## src/rtl/msk_key_load_ctrl_pkg.sv

```systemverilog
`default_nettype none
// ============================================================================
// Module   : msk_key_load_ctrl_pkg
// Brief    : Shared state encodings and sizing helpers for the key-load sequencer.
// Revision : 1.0 - initial release
// ============================================================================
package msk_key_load_ctrl_pkg;

  typedef logic [2:0] state_t;

  localparam state_t c_st_idle  = 3'd0;
  localparam state_t c_st_prst  = 3'd1;
  localparam state_t c_st_seed  = 3'd2;
  localparam state_t c_st_key   = 3'd3;
  localparam state_t c_st_waitr = 3'd4;
  localparam state_t c_st_ready = 3'd5;
  localparam state_t c_st_rfsh  = 3'd6;

  function automatic int f_max(input int a, input int b);
    return (a > b) ? a : b;
  endfunction

  // Width able to index 0..n-1, never narrower than one bit
  function automatic int f_cnt_width(input int n);
    return (n <= 2) ? 1 : $clog2(n);
  endfunction

endpackage
`default_nettype wire

```

## src/rtl/msk_key_load_ctrl_if.sv

```systemverilog
`default_nettype none
// ============================================================================
// Module   : msk_key_load_ctrl_if
// Brief    : Host handshake plus downstream control bundle of the key-load sequencer.
// Revision : 1.0 - initial release
// ============================================================================
interface msk_key_load_ctrl_if #(
  parameter int SIZE_FEED = 32
);
  logic                 start;
  logic [SIZE_FEED-1:0] in_data;
  logic                 in_valid;
  logic                 in_ready;
  logic                 refresh_req;
  logic                 pre_rst;
  logic [SIZE_FEED-1:0] data_in;
  logic                 data_in_valid;
  logic                 feed_prng_seed;
  logic                 n_lock_for_seed;
  logic                 rnd_ready;
  logic                 pre_pre_refresh;
  logic                 key_ready;

  modport master (
    output start, in_data, in_valid, refresh_req, rnd_ready,
    input  in_ready, pre_rst, data_in, data_in_valid, feed_prng_seed,
           n_lock_for_seed, pre_pre_refresh, key_ready
  );

  modport slave (
    input  start, in_data, in_valid, refresh_req, rnd_ready,
    output in_ready, pre_rst, data_in, data_in_valid, feed_prng_seed,
           n_lock_for_seed, pre_pre_refresh, key_ready
  );
endinterface
`default_nettype wire

```

## src/rtl/msk_key_load_ctrl_word_counter.sv

```systemverilog
`default_nettype none
// ============================================================================
// Module   : msk_key_load_ctrl_word_counter
// Brief    : Up-counter that returns to zero on reaching a run-time limit.
// Revision : 1.0 - initial release
// ============================================================================
module msk_key_load_ctrl_word_counter #(
  parameter int WIDTH = 3
) (
  input  logic             clk,
  input  logic             n_rst,
  input  logic             i_en,
  input  logic             i_clr,
  input  logic [WIDTH-1:0] i_limit,
  output logic             o_terminal
);
  logic [WIDTH-1:0] r_count;

  assign o_terminal = (r_count == i_limit);

  always_ff @(posedge clk or negedge n_rst) begin
    if (!n_rst) begin
      r_count <= '0;
    end else if (i_clr || (i_en && o_terminal)) begin
      r_count <= '0;
    end else if (i_en) begin
      r_count <= r_count + WIDTH'(1);
    end
  end
endmodule
`default_nettype wire

```

## src/rtl/msk_key_load_ctrl.sv

```systemverilog
`default_nettype none
// ============================================================================
// Module   : msk_key_load_ctrl
// Brief    : Sequences PRNG reset, seed and key-share loading and key refresh
//            for the downstream masked key holder.
// Revision : 1.0 - initial release
// ============================================================================
module msk_key_load_ctrl
  import msk_key_load_ctrl_pkg::*;
#(
  parameter int d          = 2,
  parameter int Nbits      = 128,
  parameter int SIZE_FEED  = 32,
  parameter int SEED_WORDS = 4
) (
  input  logic              clk,
  input  logic              n_rst,
  msk_key_load_ctrl_if.slave bus
);
  localparam int c_key_words = (d * Nbits) / SIZE_FEED;
  localparam int c_cnt_w     = f_cnt_width(f_max(SEED_WORDS, c_key_words));
  localparam logic [c_cnt_w-1:0] c_seed_last = c_cnt_w'(SEED_WORDS - 1);
  localparam logic [c_cnt_w-1:0] c_key_last  = c_cnt_w'(c_key_words - 1);

  state_t               r_state;
  state_t               w_state_nxt;
  logic                 r_rnd_dropped;
  logic                 r_pre_pre_refresh;
  logic                 w_refresh_fire;
  logic [SIZE_FEED-1:0] r_data_in;
  logic                 r_data_in_valid;
  logic                 r_feed_prng_seed;
  logic                 w_loading;
  logic                 w_hs;
  logic                 w_cnt_term;
  logic [c_cnt_w-1:0]   w_cnt_limit;

  assign w_loading   = (r_state == c_st_seed) || (r_state == c_st_key);
  assign w_hs        = bus.in_valid && w_loading;
  assign w_cnt_limit = (r_state == c_st_seed) ? c_seed_last : c_key_last;

  msk_key_load_ctrl_word_counter #(
    .WIDTH (c_cnt_w)
  ) u_word_counter (
    .clk        (clk),
    .n_rst      (n_rst),
    .i_en       (w_hs),
    .i_clr      (r_state == c_st_prst),
    .i_limit    (w_cnt_limit),
    .o_terminal (w_cnt_term)
  );

  always_comb begin
    w_state_nxt    = r_state;
    w_refresh_fire = 1'b0;
    case (r_state)
      c_st_idle:  if (bus.start) w_state_nxt = c_st_prst;
      c_st_prst:  w_state_nxt = c_st_seed;
      c_st_seed:  if (w_hs && w_cnt_term) w_state_nxt = c_st_key;
      c_st_key:   if (w_hs && w_cnt_term) w_state_nxt = c_st_waitr;
      c_st_waitr: if (bus.rnd_ready) w_state_nxt = c_st_ready;
      c_st_ready: begin
        // A reload takes priority; the simultaneous refresh request is dropped
        if (bus.start) begin
          w_state_nxt = c_st_prst;
        end else if (bus.refresh_req) begin
          w_state_nxt    = c_st_rfsh;
          w_refresh_fire = 1'b1;
        end
      end
      c_st_rfsh:  if (r_rnd_dropped && bus.rnd_ready) w_state_nxt = c_st_ready;
      default:    w_state_nxt = c_st_idle;
    endcase
  end

  always_ff @(posedge clk or negedge n_rst) begin
    if (!n_rst) begin
      r_state           <= c_st_idle;
      r_pre_pre_refresh <= 1'b0;
    end else begin
      r_state           <= w_state_nxt;
      r_pre_pre_refresh <= w_refresh_fire;
    end
  end

  // Randomness counts as fresh only after a low-then-high on rnd_ready
  always_ff @(posedge clk or negedge n_rst) begin
    if (!n_rst) begin
      r_rnd_dropped <= 1'b0;
    end else if (r_state != c_st_rfsh) begin
      r_rnd_dropped <= 1'b0;
    end else if (!bus.rnd_ready) begin
      r_rnd_dropped <= 1'b1;
    end
  end

  always_ff @(posedge clk or negedge n_rst) begin
    if (!n_rst) begin
      r_data_in        <= '0;
      r_data_in_valid  <= 1'b0;
      r_feed_prng_seed <= 1'b0;
    end else begin
      r_data_in_valid <= w_hs;
      if (w_hs) begin
        r_data_in        <= bus.in_data;
        r_feed_prng_seed <= (r_state == c_st_seed);
      end
    end
  end

  assign bus.in_ready        = w_loading;
  assign bus.pre_rst         = (r_state == c_st_prst);
  assign bus.n_lock_for_seed = (r_state == c_st_seed);
  assign bus.key_ready       = (r_state == c_st_ready);
  assign bus.pre_pre_refresh = r_pre_pre_refresh;
  assign bus.data_in         = r_data_in;
  assign bus.data_in_valid   = r_data_in_valid;
  assign bus.feed_prng_seed  = r_feed_prng_seed;
endmodule
`default_nettype wire

```

## src/flat_wrapper.sv

```systemverilog
// flat-port wrapper written by rule: the top's interface ports become plain ports
module msk_key_load_ctrl_flat import msk_key_load_ctrl_pkg::*;
#(
  parameter int d          = 2,
  parameter int Nbits      = 128,
  parameter int SIZE_FEED  = 32,
  parameter int SEED_WORDS = 4
)
  (clk, n_rst, bus_start, bus_in_data, bus_in_valid, bus_refresh_req, bus_rnd_ready, bus_in_ready, bus_pre_rst, bus_data_in, bus_data_in_valid, bus_feed_prng_seed, bus_n_lock_for_seed, bus_pre_pre_refresh, bus_key_ready);
  msk_key_load_ctrl_if #(.SIZE_FEED(SIZE_FEED)) bus_i ();
  input  logic clk;
  input  logic n_rst;
  input wire logic [$bits(bus_i.start)-1:0] bus_start;
  input wire logic [$bits(bus_i.in_data)-1:0] bus_in_data;
  input wire logic [$bits(bus_i.in_valid)-1:0] bus_in_valid;
  input wire logic [$bits(bus_i.refresh_req)-1:0] bus_refresh_req;
  input wire logic [$bits(bus_i.rnd_ready)-1:0] bus_rnd_ready;
  output wire logic [$bits(bus_i.in_ready)-1:0] bus_in_ready;
  output wire logic [$bits(bus_i.pre_rst)-1:0] bus_pre_rst;
  output wire logic [$bits(bus_i.data_in)-1:0] bus_data_in;
  output wire logic [$bits(bus_i.data_in_valid)-1:0] bus_data_in_valid;
  output wire logic [$bits(bus_i.feed_prng_seed)-1:0] bus_feed_prng_seed;
  output wire logic [$bits(bus_i.n_lock_for_seed)-1:0] bus_n_lock_for_seed;
  output wire logic [$bits(bus_i.pre_pre_refresh)-1:0] bus_pre_pre_refresh;
  output wire logic [$bits(bus_i.key_ready)-1:0] bus_key_ready;
  assign bus_i.start = bus_start;
  assign bus_i.in_data = bus_in_data;
  assign bus_i.in_valid = bus_in_valid;
  assign bus_i.refresh_req = bus_refresh_req;
  assign bus_i.rnd_ready = bus_rnd_ready;
  assign bus_in_ready = bus_i.in_ready;
  assign bus_pre_rst = bus_i.pre_rst;
  assign bus_data_in = bus_i.data_in;
  assign bus_data_in_valid = bus_i.data_in_valid;
  assign bus_feed_prng_seed = bus_i.feed_prng_seed;
  assign bus_n_lock_for_seed = bus_i.n_lock_for_seed;
  assign bus_pre_pre_refresh = bus_i.pre_pre_refresh;
  assign bus_key_ready = bus_i.key_ready;
  msk_key_load_ctrl #(.d(d), .Nbits(Nbits), .SIZE_FEED(SIZE_FEED), .SEED_WORDS(SEED_WORDS)) u_core (.clk(clk), .n_rst(n_rst), .bus(bus_i));
endmodule
```

## config.mk

```make
export PLATFORM = asap7
export DESIGN_NAME = msk_key_load_ctrl_flat
export DESIGN_NICKNAME = d
export VERILOG_FILES = /design/src/rtl/msk_key_load_ctrl_pkg.sv /design/src/rtl/msk_key_load_ctrl_if.sv /design/src/rtl/msk_key_load_ctrl_word_counter.sv /design/src/rtl/msk_key_load_ctrl.sv /design/src/flat_wrapper.sv
export SDC_FILE = /design/constraint.sdc
export NUM_CORES = 1
export LEC_CHECK = 0
export BUFFER_PORTS_ARGS = -buffer_cell BUFx2_ASAP7_75t_R
export CAP_MARGIN = 20
export CORE_ASPECT_RATIO = 2
export CORE_MARGIN = 1
export CORE_UTILIZATION = 46
export CORNER = TC
export CTS_CLUSTER_SIZE = 12
export DETAILED_ROUTE_END_ITERATION = 7
export PLACE_DENSITY = 0.78
export SLEW_MARGIN = 20
export SYNTH_ARGS = -nofsm -noshare
export SYNTH_HDL_FRONTEND = slang
export SYNTH_SLANG_ARGS = --single-unit
```

## constraint.sdc

```tcl
# times in ps, capacitances in fF
create_clock -name clk -period 240 [get_ports clk]
set_input_delay 60 -clock clk [delete_from_list [all_inputs] [get_ports clk]]
set_output_delay 60 -clock clk [all_outputs]
set_load 5 [all_outputs]
```

## asap7_excerpts/config.mk

```make
# Excerpt of asap7/config.mk
# A value set with ?= is a default, which the design's own settings replace.
export DONT_USE_CELLS          = *x1p*_ASAP7* *xp*_ASAP7*
export DONT_USE_CELLS          += SDF* ICG*
export PLACE_DENSITY ?= 0.60
export MIN_ROUTING_LAYER       ?= M2
export MIN_CLK_ROUTING_LAYER   ?= M4
export MAX_ROUTING_LAYER       ?= M7
```

## asap7_excerpts/tech.lef

```lef
# Excerpt of asap7/lef/asap7_tech_1x_201209.lef
LAYER M2
  TYPE ROUTING ;
  DIRECTION HORIZONTAL ;
  WIDTH 0.018 ;
  PITCH 0.045 0.036 ;
END M2
LAYER M3
  TYPE ROUTING ;
  DIRECTION VERTICAL ;
  PITCH 0.036 ;
  WIDTH 0.018 ;
END M3
LAYER M4
  TYPE ROUTING ;
  DIRECTION HORIZONTAL ;
  PITCH 0.048 ;
  WIDTH 0.024 ;
END M4
LAYER M5
  TYPE ROUTING ;
  DIRECTION VERTICAL ;
  PITCH 0.048 ;
  WIDTH 0.024 ;
END M5
LAYER M6
  TYPE ROUTING ;
  DIRECTION HORIZONTAL ;
  PITCH 0.064 ;
  WIDTH 0.032 ;
END M6
LAYER M7
  TYPE ROUTING ;
  DIRECTION VERTICAL ;
  PITCH 0.064 ;
  WIDTH 0.032 ;
  TYPE ROUTING ;
  DIRECTION VERTICAL ;
END M7
# Excerpt of asap7/lef/asap7sc7p5t_28_R_1x_220121a.lef
SITE asap7sc7p5t
  CLASS CORE ;
  SIZE 0.054 BY 0.270 ;
END asap7sc7p5t
```

## asap7_excerpts/setRC.tcl

```tcl
# Excerpt of asap7/setRC.tcl
# kohm/um and fF/um, for estimates until the routed wires are extracted.
set_layer_rc -layer M2 -resistance 4.62311E-02 -capacitance 1.84542E-01
set_layer_rc -layer M3 -resistance 3.63251E-02 -capacitance 1.53955E-01
set_layer_rc -layer M4 -resistance 2.03083E-02 -capacitance 1.89434E-01
set_layer_rc -layer M5 -resistance 1.93005E-02 -capacitance 1.71593E-01
set_layer_rc -layer M6 -resistance 1.18619E-02 -capacitance 1.76146E-01
set_layer_rc -layer M7 -resistance 1.25311E-02 -capacitance 1.47030E-01
set_wire_rc -signal -resistance 3.23151E-02 -capacitance 1.73323E-01
set_wire_rc -clock -resistance 5.13971E-02 -capacitance 1.44549E-01
```

## asap7_excerpts/cells.lib

```liberty
/* Parts of the Liberty data used for synthesis and timing (excerpt, values as in the source). It
   holds, for a selection of cell families, the type with the most instances after synthesis of run
   1. It also covers part of the worst setup path after layout of run 1. Delay tables are given for
   some arcs of that path, cut to the rows and columns near its slews and loads. All files have the
   units and conditions of the first. Other cells, attributes and tables are omitted. */
/* asap7/lib/NLDM/asap7sc7p5t_AO_RVT_TT_nldm_211120.lib.gz */
library (asap7sc7p5t_AO_RVT_TT_nldm_211120) {
  delay_model : table_lookup;
  capacitive_load_unit (1,ff);
  leakage_power_unit : "1pW";
  time_unit : "1ps";
  voltage_unit : "1V";
  nom_temperature : 25;
  nom_voltage : 0.7;
  operating_conditions (PVT_0P7V_25C) {
    process : 1;
    temperature : 25;
    voltage : 0.7;
  }
  cell (AO21x1_ASAP7_75t_R) {
    area : 0.08748;
    leakage_power () {
      value : 121.333;
    }
    pin (Y) {
      direction : output;
      function : "(A1 * A2) + (B)";
      max_capacitance : 46.08;
    }
    pin (A1) {
      direction : input;
      capacitance : 0.556025;
    }
    pin (A2) {
      direction : input;
      capacitance : 0.57002;
    }
    pin (B) {
      direction : input;
      capacitance : 0.570737;
    }
  }
}
/* asap7/lib/NLDM/asap7sc7p5t_INVBUF_RVT_TT_nldm_220122.lib.gz */
library (asap7sc7p5t_INVBUF_RVT_TT_nldm_211120) {
  lu_table_template (delay_template_7x7_x1) {
    variable_1 : input_net_transition;
    variable_2 : total_output_net_capacitance;
  }
  cell (BUFx3_ASAP7_75t_R) {
    area : 0.08748;
    pin (Y) {
      direction : output;
      function : "A";
      max_capacitance : 92.16;
      timing () {
        related_pin : "A";
        timing_sense : positive_unate;
        timing_type : combinational;
        cell_rise (delay_template_7x7_x1) {
          index_1 ("10, 20");
          index_2 ("2.88, 5.76, 11.52");
          values ( \
            "19.5031, 23.7218, 31.6066", \
            "22.7706, 26.961, 34.7612" \
          );
        }
      }
    }
    pin (A) {
      direction : input;
      capacitance : 0.62959;
    }
  }
  cell (INVx1_ASAP7_75t_R) {
    area : 0.04374;
    leakage_power () {
      value : 51.1588;
    }
    pin (Y) {
      direction : output;
      function : "!A";
      max_capacitance : 46.08;
      timing () {
        related_pin : "A";
        timing_sense : negative_unate;
        timing_type : combinational;
        cell_rise (delay_template_7x7_x1) {
          index_1 ("5, 10, 20");
          index_2 ("0.72, 1.44");
          values ( \
            "6.90715, 9.84125", \
            "8.69936, 11.6159", \
            "11.5932, 15.2686" \
          );
        }
      }
    }
    pin (A) {
      direction : input;
      capacitance : 0.619928;
    }
  }
  cell (INVx5_ASAP7_75t_R) {
    area : 0.10206;
    pin (Y) {
      direction : output;
      function : "!A";
      max_capacitance : 184.32;
      timing () {
        related_pin : "A";
        timing_sense : negative_unate;
        timing_type : combinational;
        cell_fall (delay_template_7x7_x1) {
          index_1 ("40, 80");
          index_2 ("2.88, 5.76");
          values ( \
            "11.7272, 15.7942", \
            "15.1485, 20.7386" \
          );
        }
      }
    }
    pin (A) {
      direction : input;
      capacitance : 2.90749;
    }
  }
}
/* asap7/lib/NLDM/asap7sc7p5t_SEQ_RVT_TT_nldm_220123.lib */
library (asap7sc7p5t_SEQ_RVT_TT_nldm_220123) {
  lu_table_template (delay_template_7x7) {
    variable_1 : input_net_transition;
    variable_2 : total_output_net_capacitance;
  }
  cell (DFFASRHQNx1_ASAP7_75t_R) {
    area : 0.37908;
    leakage_power () {
      value : 288.555;
    }
    pin (QN) {
      direction : output;
      function : "IQN";
      max_capacitance : 46.08;
      timing () {
        related_pin : "CLK";
        timing_sense : non_unate;
        timing_type : rising_edge;
        cell_rise (delay_template_7x7) {
          index_1 ("20, 40");
          index_2 ("1.44, 2.88, 5.76");
          values ( \
            "61.5683, 70.0939, 84.197", \
            "67.1315, 75.668, 89.7751" \
          );
        }
      }
    }
    pin (CLK) {
      direction : input;
      capacitance : 0.462899;
    }
    pin (D) {
      direction : input;
      capacitance : 0.561679;
    }
    pin (RESETN) {
      direction : input;
      capacitance : 0.73979;
    }
    pin (SETN) {
      direction : input;
      capacitance : 1.07945;
    }
    ff (IQN,IQNN) {
      clear : "!SETN";
      clocked_on : "CLK";
      next_state : "!D";
      preset : "!RESETN";
    }
  }
}
/* asap7/lib/NLDM/asap7sc7p5t_SIMPLE_RVT_TT_nldm_211120.lib.gz */
library (asap7sc7p5t_SIMPLE_RVT_TT_nldm_211120) {
  lu_table_template (delay_template_7x7_x1) {
    variable_1 : input_net_transition;
    variable_2 : total_output_net_capacitance;
  }
  cell (AND2x2_ASAP7_75t_R) {
    area : 0.08748;
    leakage_power () {
      value : 149.786;
    }
    pin (Y) {
      direction : output;
      function : "(A * B)";
      max_capacitance : 92.16;
    }
    pin (A) {
      direction : input;
      capacitance : 0.483326;
    }
    pin (B) {
      direction : input;
      capacitance : 0.526322;
    }
  }
  cell (OR3x1_ASAP7_75t_R) {
    area : 0.08748;
    pin (Y) {
      direction : output;
      function : "(A) + (B) + (C)";
      max_capacitance : 46.08;
      timing () {
        related_pin : "C";
        timing_sense : positive_unate;
        timing_type : combinational;
        cell_fall (delay_template_7x7_x1) {
          index_1 ("10, 20, 40");
          index_2 ("1.44, 2.88");
          values ( \
            "32.6708, 38.621", \
            "34.7543, 40.6799", \
            "38.4776, 44.4442" \
          );
        }
      }
    }
    pin (A) {
      direction : input;
      capacitance : 0.591509;
    }
    pin (B) {
      direction : input;
      capacitance : 0.553062;
    }
    pin (C) {
      direction : input;
      capacitance : 0.553348;
    }
  }
}
```

Use of the excerpt's cells after synthesis of run 1 --
Instances and area:
- DFFASRHQNx1 | number 42, area 15.921 um2
- INVx1 | number 41, area 1.793 um2
- AND2x2 | number 35, area 3.062 um2
- AO21x1 | number 31, area 2.712 um2
- OR3x1 | number 5, area 0.437 um2
- BUFx3 | number 3, area 0.262 um2
- INVx5 | number 1, area 0.102 um2
- other types (20) | number 40, area 4.316 um2
- all cells | number 198, area 28.606 um2

Worst setup path after layout of run 1, arc by arc --
Extracted parasitics: loads include the wires, and delays are computed at the effective capacitance, not at the whole load.
Start of the path: kind flip-flop to output port, clock arrival at the launching flip-flop 56.4 ps
Arcs:
- DFFASRHQNx1 | pins CLK to QN, edge in and out rise to rise, wire delay to the input 0.0 ps, input slew 24.1 ps, fanout 3, load capacitance 4.48 fF, cell delay 78.9 ps
- INVx5 | pins A to Y, edge in and out rise to fall, wire delay to the input 0.4 ps, input slew 54.7 ps, fanout 6, load capacitance 3.70 fF, cell delay 14.2 ps
- OR3x1 | pins C to Y, edge in and out fall to fall, wire delay to the input 0.3 ps, input slew 16.6 ps, fanout 2, load capacitance 1.76 fF, cell delay 35.3 ps
- INVx1 | pins A to Y, edge in and out fall to rise, wire delay to the input 0.1 ps, input slew 19.3 ps, fanout 2, load capacitance 1.40 fF, cell delay 14.8 ps
- BUFx3 | pins A to Y, edge in and out rise to rise, wire delay to the input 0.1 ps, input slew 17.2 ps, fanout 1, load capacitance 5.17 fF, cell delay 25.0 ps
At the end point: data arrival time 225.8 ps, required time 180.0 ps, path slack -45.8 ps

==> reports/summary.txt, run 1 <==
Clock tree buffer depth: 2
Failing checks: setup timing
Hold endpoint: u_core.r_rnd_dropped
Grt M2 use: 15.82%
Hold Fails Final Rpt: 0
Cell Rows: 41
Worst Reg2Reg Path Length in Cells: 7
CTS tree: done
Cells after DPL: 398
Critical path fanouts, max: 6
Rel. slew slack: 42.51%
Adder-cell area share of the yosys netlist: 0%
Distinct cells, synth: 27
Reg-to-Reg End: u_core.r_state[2]
Starting Density: 46.92%
Final Max Tran Viols: 0
Layout Skew: 3.767 ps
Initial drt markers: 25
R2r startpoint: u_core.r_state[0]
Area of the mapped netlist: 28.61 um^2
FILL cells: 312
Lkg Pwr: 31.49 nW
Peak VDD IR: 0.01533 V
Htree depth: 2
First-pass DRT Iterations: 2
Final wirelength: 615 um
Total GRT Usage: 7.369%
Leading area contributor after synthesis: DFFASRHQNx1
RSZ-0062 raised after global routing: true
Setup CP Type: flip-flop to output pin
GR Layer Usage M4: 4.168%
Die Y: 13.15 um
Gr busiest metal: M2
Area growth from synthesis to layout: 48.37%
Diodes inserted: 0
CTS buffer count: 5
Worst-Skew Late Latency: 57 ps
Status: finished, violations left
Die Span X: 7.576 um
Total power: 1.242 mW
Hold Crit Class: primary input to flip-flop
Post-route worst setup slack: -45.81 ps
Root buffer cell: BUFx4
YS warnings: 1
Syn_area_per_cell: 0.1445 um^2
Clock power share: 9.4%
First-pass GRT wire length: 974 um
Cts hold-fix bufs: 0
Largest net degree at the start of global routing: 43
Dominant cells by area after synthesis: DFFASRHQNx1 (56%), AND2x2 (11%), AO21x1 (9.5%)
Logic gate share of total power: 60.5%
WL per Instance: 1.457 um
Vias post-DR: 2215
GP Congestion: 0.5338
GRT overflow: 0
Internal power: 0.7262 mW
DRC errors left: 0
CP Data Required Time: 180 ps
Synth Instances: 198
Cell Pwr Density: 29260 nW/um^2
Worst-Margin Slew: 184.0 ps
Final setup fails: 38
Register area: 15.92 um^2
Critical Path AT: 226 ps
Vias in the first global route: 2132
Final std cells w/o fill: 422
Worst Hold Depth: 2
XOR/XNOR Fraction of Synth Area: 1.121%
Hold_ws: 16.91 ps
Flop pwr share: 30.0%
Die Footprint: 99.64 um^2
Share of post-route cells with drive strength above 1: 48.53%
Critical path endpoint category: output pin
Max Cap Violations: 0
Hold Path Origin: bus_rnd_ready
Main combinational cell family by area after synthesis: simple AND/OR/NAND/NOR gates
Period utilization: 119.1%
Sw frac: 41.52%
Compound-cell area share of the yosys netlist: 15.44%
Routing usage on M3: 13.91%
Net Sw Power: 0.5157 mW
Hpwl dp: 423.4 um
Multi-input gate area: 10.60 um^2
Sequential area share after synthesis: 55.66%
Clock slew at reported path FFs: 24 ps
DP Worst Slack: -12.01 ps
Post-route ant nets: 0
R2R setup slack: -21 ps
Post-synth top area share: 55.66%
Finished Core Util: 69.61%
Startpoint class of the critical path: flip-flop
Simple-Gate Fraction of Synth Area: 17.38%
Synth Register Bits: 42
Tmin final: 285.8 ps
Port Buffer Count: 76
Final Net Count: 378
Vias per Instance: 5.249
F_max: 3.499 GHz
Core box area: 60.97 um^2
CTS Sinks: 42
Num ports: 77
==> cell type report <==
type                       instances  share of cell area (%)
tie                               42                   4.328
inverter                          45                   5.084
tap                               82                   5.634
clock buffer                       6                   1.615
timing repair buffer              98                   19.24
multi-input combinational        101                   24.97
sequential                        42                   37.51
timing repair inverter             5                   1.443
clock inverter                     1                  0.1718
==> synth_stat cells, drive strengths merged <==
library cell and number:
AND2 35, AND3 4, AO21 31, AO32 1, AO33 1, AOI21 5
BUF 9, DFFASRHQN 42, INV 45, NAND2 4, NOR2 2, NOR3 1
OA21 5, OA31 1, OAI21 1, OR2 2, OR3 5, OR5 1
TIEHI 1, XNOR2 1, XOR2 1
==> through the flow <==
step / instance area, um^2 / setup TNS (ps)
6_report: 42.44 / -267.4
5_1_grt: 42.44 / -414.9
4_1_cts: 40.65 / -225.1
3_5_place_dp: 38.42 / -192.7
3_3_place_gp: 38.42 / -9.386
2_1_floorplan: 30.40 / -5.269
==> cell usage in the layout, fill, tap and decap left out, drive strengths merged, types with 2 or more instances in the layout <==
cell type / n
BUF: 104
AO21: 31
AND3: 4
OR2: 2
OA21: 5
INV: 51
DFFASRHQN: 42
NOR2: 2
OR3: 5
NAND2: 4
TIEHI: 42
AOI21: 5
AND2: 35
==> flip-flops by register name, indices dropped and copies added (netlist names) <==
signal,count
u_core.bus.data_in,32
u_core.bus.pre_pre_refresh,1
u_core.r_rnd_dropped,1
u_core.u_word_counter.r_count,3
u_core.bus.data_in_valid,1
u_core.r_state,3
u_core.bus.feed_prng_seed,1
==> what timing repair did <==
item	in CTS	in global routing
gates cloned	3	2
setup buffers	8	4
resized for setup	21	30
endpoints found under the setup margin	37	37
pin swaps	3	18
==> power groups by stage <==
stage	clock [mW]	sequential (mW)	combinational (mW)
after global routing	0.124	0.377	0.780
final	0.117	0.373	0.752
after detailed placement	0	0.383	0.637
after floorplan	0	0.378	0.482
after global placement	0	0.381	0.632
after CTS	0.119	0.374	0.704
==> metal layers <==
metal	routed length, um	share of wire [%]	vias up
M7	0	0	-
M4	88	14	29
M1	-	-	842
M2	213	35	1182
M5	21	3.4	0
M6	0	0	0
M3	292	47	162
==> critical path: stages, from the launching register on <==
cell,delay [ps]
DFFASRHQNx1,79
INVx5,14
OR3x1,35
INVx1,15
BUFx3,25
==> worst max-delay path by stage <==
stage,slack (ps),to,startpoint
after floorplan,-5,u_core.r_state[2],u_core.r_state[2]
after detailed placement,-12,u_core.u_word_counter.r_count[0],u_core.r_state[1]
final,-46,bus_pre_rst,u_core.r_state[2]
after global routing,-52,bus_pre_rst,u_core.r_state[2]
after CTS,-44,bus_pre_rst,u_core.r_state[0]
after global placement,-6,u_core.u_word_counter.r_count[0],u_core.r_state[1]
==> cell families (layout without fill, tap and decap cells) <==
group,Yosys count,in the layout
and+or+nand+nor,54,54
buffers and inverters,54,155
AOI/OAI and AO/OA,45,45
DFF,42,42
xor gates and xnor gates,2,2
other,1,42
(Power assumes the default switching activity.)
==> run 2: changes to the inputs <==
Settings changed: CTS_CLUSTER_SIZE 12 to 30, SETUP_SLACK_MARGIN from default to 2.0.
==> run 2 against run 1 <==
The run still ends with setup timing unresolved. Sequential share of layout area fell by 0.99 points. Via count increased by 1.2%. Flip-flop and latch count did not move. Clock skew is 0.18 ps lower. Worst setup slack lost 0.59 ps. Clock-buffer cell count unchanged. Final cell count is 0.24% higher. Routed wire length rose by 3.4%. Sequential power about the same. Critical path depth is the same. Critical path type unchanged.
==> reports/summary.txt, run 2 (synthesized netlist as in run 1, its figures left out) <==
Post-route ant nets: 0 (unchanged)
M2 wire length: 213 um (unchanged)
Critical path fanouts, max: 6 (unchanged)
Root buffer cell: BUFx4
First-pass DRT Iterations: 2 (unchanged)
Post-route worst setup slack: -46.40 ps (-0.5933 ps)
Rel. slew slack: 43.36% (+0.85 points)
Clock tree buffer depth: 2 (unchanged)
Total GRT Usage: 7.354% (-0.014 points)
CTS Sinks: 42 (unchanged)
RSZ-0062 raised after global routing: true
Num ports: 77 (unchanged)
Most common cell after layout, fill and taps aside: BUFx2
Final setup fails: 40 (+5.3%)
Dpl cell area: 38.42 um^2 (unchanged)
Vias in the first global route: 2136 (+0.19%)
Lkg Pwr: 33.57 nW (+6.6%)
Worst-Margin Slew: 181.2 ps (-2.727 ps)
Tmin final: 286.4 ps (+0.5933 ps)
Register area: 15.92 um^2 (unchanged)
M3 wire len: 311 um (+6.5%)
CTS buffer count: 5 (unchanged)
CTS tree: done
CP cell instances: INVx5 > OR3x1 > INVx1 > BUFx3
CP max stage delay: 78 ps (about the same)
Largest register FFs: 32 (unchanged)
Hpwl dp: 423.4 um (unchanged)
Post-Layout Inst Area: 43.59 um^2 (+2.7%)
CP max-delay cell: DFFASRHQNx1
Final std cells w/o fill: 423 (+0.24%)
Hold Crit Class: primary input to flip-flop
Final Net Count: 379 (+0.26%)
First-pass GRT wire length: 972 um (-0.21%)
Critical path endpoint category: output pin
Final wirelength: 636 um (+3.4%)
Status: finished, violations left
Largest net degree at the start of global routing: 43 (unchanged)
Cell Pwr Density: 29120 nW/um^2 (-0.48%)
Initial drt markers: 33 (+32%)
Die Y: 13.15 um (unchanged)
GRT overflow: 0 (unchanged)
Area growth from synthesis to layout: 52.40%
Starting Density: 46.92% (unchanged)
Peak VDD IR: 0.01474 V (-3.9%)
Total power: 1.270 mW (+2.2%)
Vias per Instance: 5.298 (+0.93%)
DRC errors left: 0 (unchanged)
Die Span X: 7.576 um (unchanged)
Diodes inserted: 0 (unchanged)
Core box area: 60.97 um^2 (unchanged)
Top sig layer: M5
Port Buffer Count: 76 (unchanged)
Failing checks: setup timing
Clock slew at reported path FFs: 24 ps (about the same)
F_max: 3.492 GHz (-0.21%)
Cts hold-fix bufs: 0 (unchanged)
Critical Path AT: 226 ps (about the same)
Max Cap Violations: 0 (unchanged)
WL per Instance: 1.504 um (+3.2%)
Hold Fails Final Rpt: 0 (unchanged)
Htree depth: 2 (unchanged)
GP Congestion: 0.5338 (unchanged)
Startpoint class of the critical path: flip-flop
Cells after DPL: 398 (unchanged)
Most frequent cells in the layout: BUFx2 (72), DFFASRHQNx1 (42), TIEHIx1 (42)
Period utilization: 119.3% (+0.25 points)
Final Max Tran Viols: 0 (unchanged)
CP Data Required Time: 180 ps (about the same)
Worst-Skew Late Latency: 56 ps (about the same)
Finished Core Util: 71.50% (+1.9 points)
Share of post-route cells with drive strength above 1: 48.97% (+0.44 points)
Setup CP Type: flip-flop to output pin
Cell Rows: 41 (unchanged)
Layout Skew: 3.586 ps (-0.1812 ps)
Multi-input gate area: 11.47 um^2 (+8.3%)
FILL cells: 300 (-3.8%)
Die Footprint: 99.64 um^2 (unchanged)
M4 WL: 89 um (+1.1%)
Vias post-DR: 2241 (+1.2%)
[run 2: cell types whose count changed in the layout (fill, tap and decap cells not counted), sizes merged]
| cell | delta |
|---|---|
| INV | +1 |
[run 2: final timing paths]
path | from | endpoint | slack, ps | depth (start not counted)
worst max-delay path | u_core.r_state[2] | bus_pre_rst | -46 | 4
worst min-delay path | bus_rnd_ready | u_core.r_rnd_dropped | 17 | 2
worst max register to register | u_core.r_state[0] | u_core.r_state[2] | -21 | 7
worst min register to register | u_core.r_rnd_dropped | u_core.r_rnd_dropped | 58 | 1
max in group asynchronous | n_rst | u_core.r_state[0] | 166 | 1
min in group asynchronous | n_rst | u_core.bus.data_in[18] | 33 | 1
[run 2: per-stage QoR]
stage                     setup slack [ps]  hold slack, ps  TNS (ps)
after global placement              -6.336           57.82    -9.386
after detailed placement            -12.01           59.02    -192.7
final                               -46.40           17.28    -308.3
after floorplan                     -5.269           38.84    -5.269
after global routing                -53.95           15.27    -473.1
after CTS                           -44.09           16.23    -224.6
[run 2: layout make-up]
class,count,share of cell area (%)
Multi-Input combinational cell,101,26.32
Timing Repair Buffer,98,18.86
Tie cell,42,4.214
Sequential cell,42,36.52
Tap cell,82,5.485
Clock inverter,1,0.1672
Timing Repair inverter,6,1.906
Clock buffer,6,1.572
Inverter,45,4.950
[run 2: routing by layer]
metal	vias to the layer above	global-route usage, %
M7	-	0
M6	0	0
M5	0	2.665
M4	29	4.168
M3	169	13.91
M2	1199	15.74
M1	844	-
[run 2: report_power, final]
part           internal [mW]  switching [mW]
Clock                 0.0534          0.0629
Combinational          0.351           0.429
Sequential             0.336          0.0371
[run 2: what timing repair did]
action / 4_1_cts / 5_1_grt
cloned: 3 / 3
pin swaps: 3 / 30
setup buffers: 9 / 3
endpoints found under the hold margin: 0 / 0
gates resized for setup: 21 / 54
endpoints found under the setup margin: 38 / 39
[run 2: worst max-delay path, delay by kind of cell, from the launching register on]
| family | cells | cell delay (ps) |
|---|---|---|
| buffers and inverters | 3 | 55 |
| AND/OR/NAND/NOR | 1 | 36 |
| flip-flops | 1 | 78 |
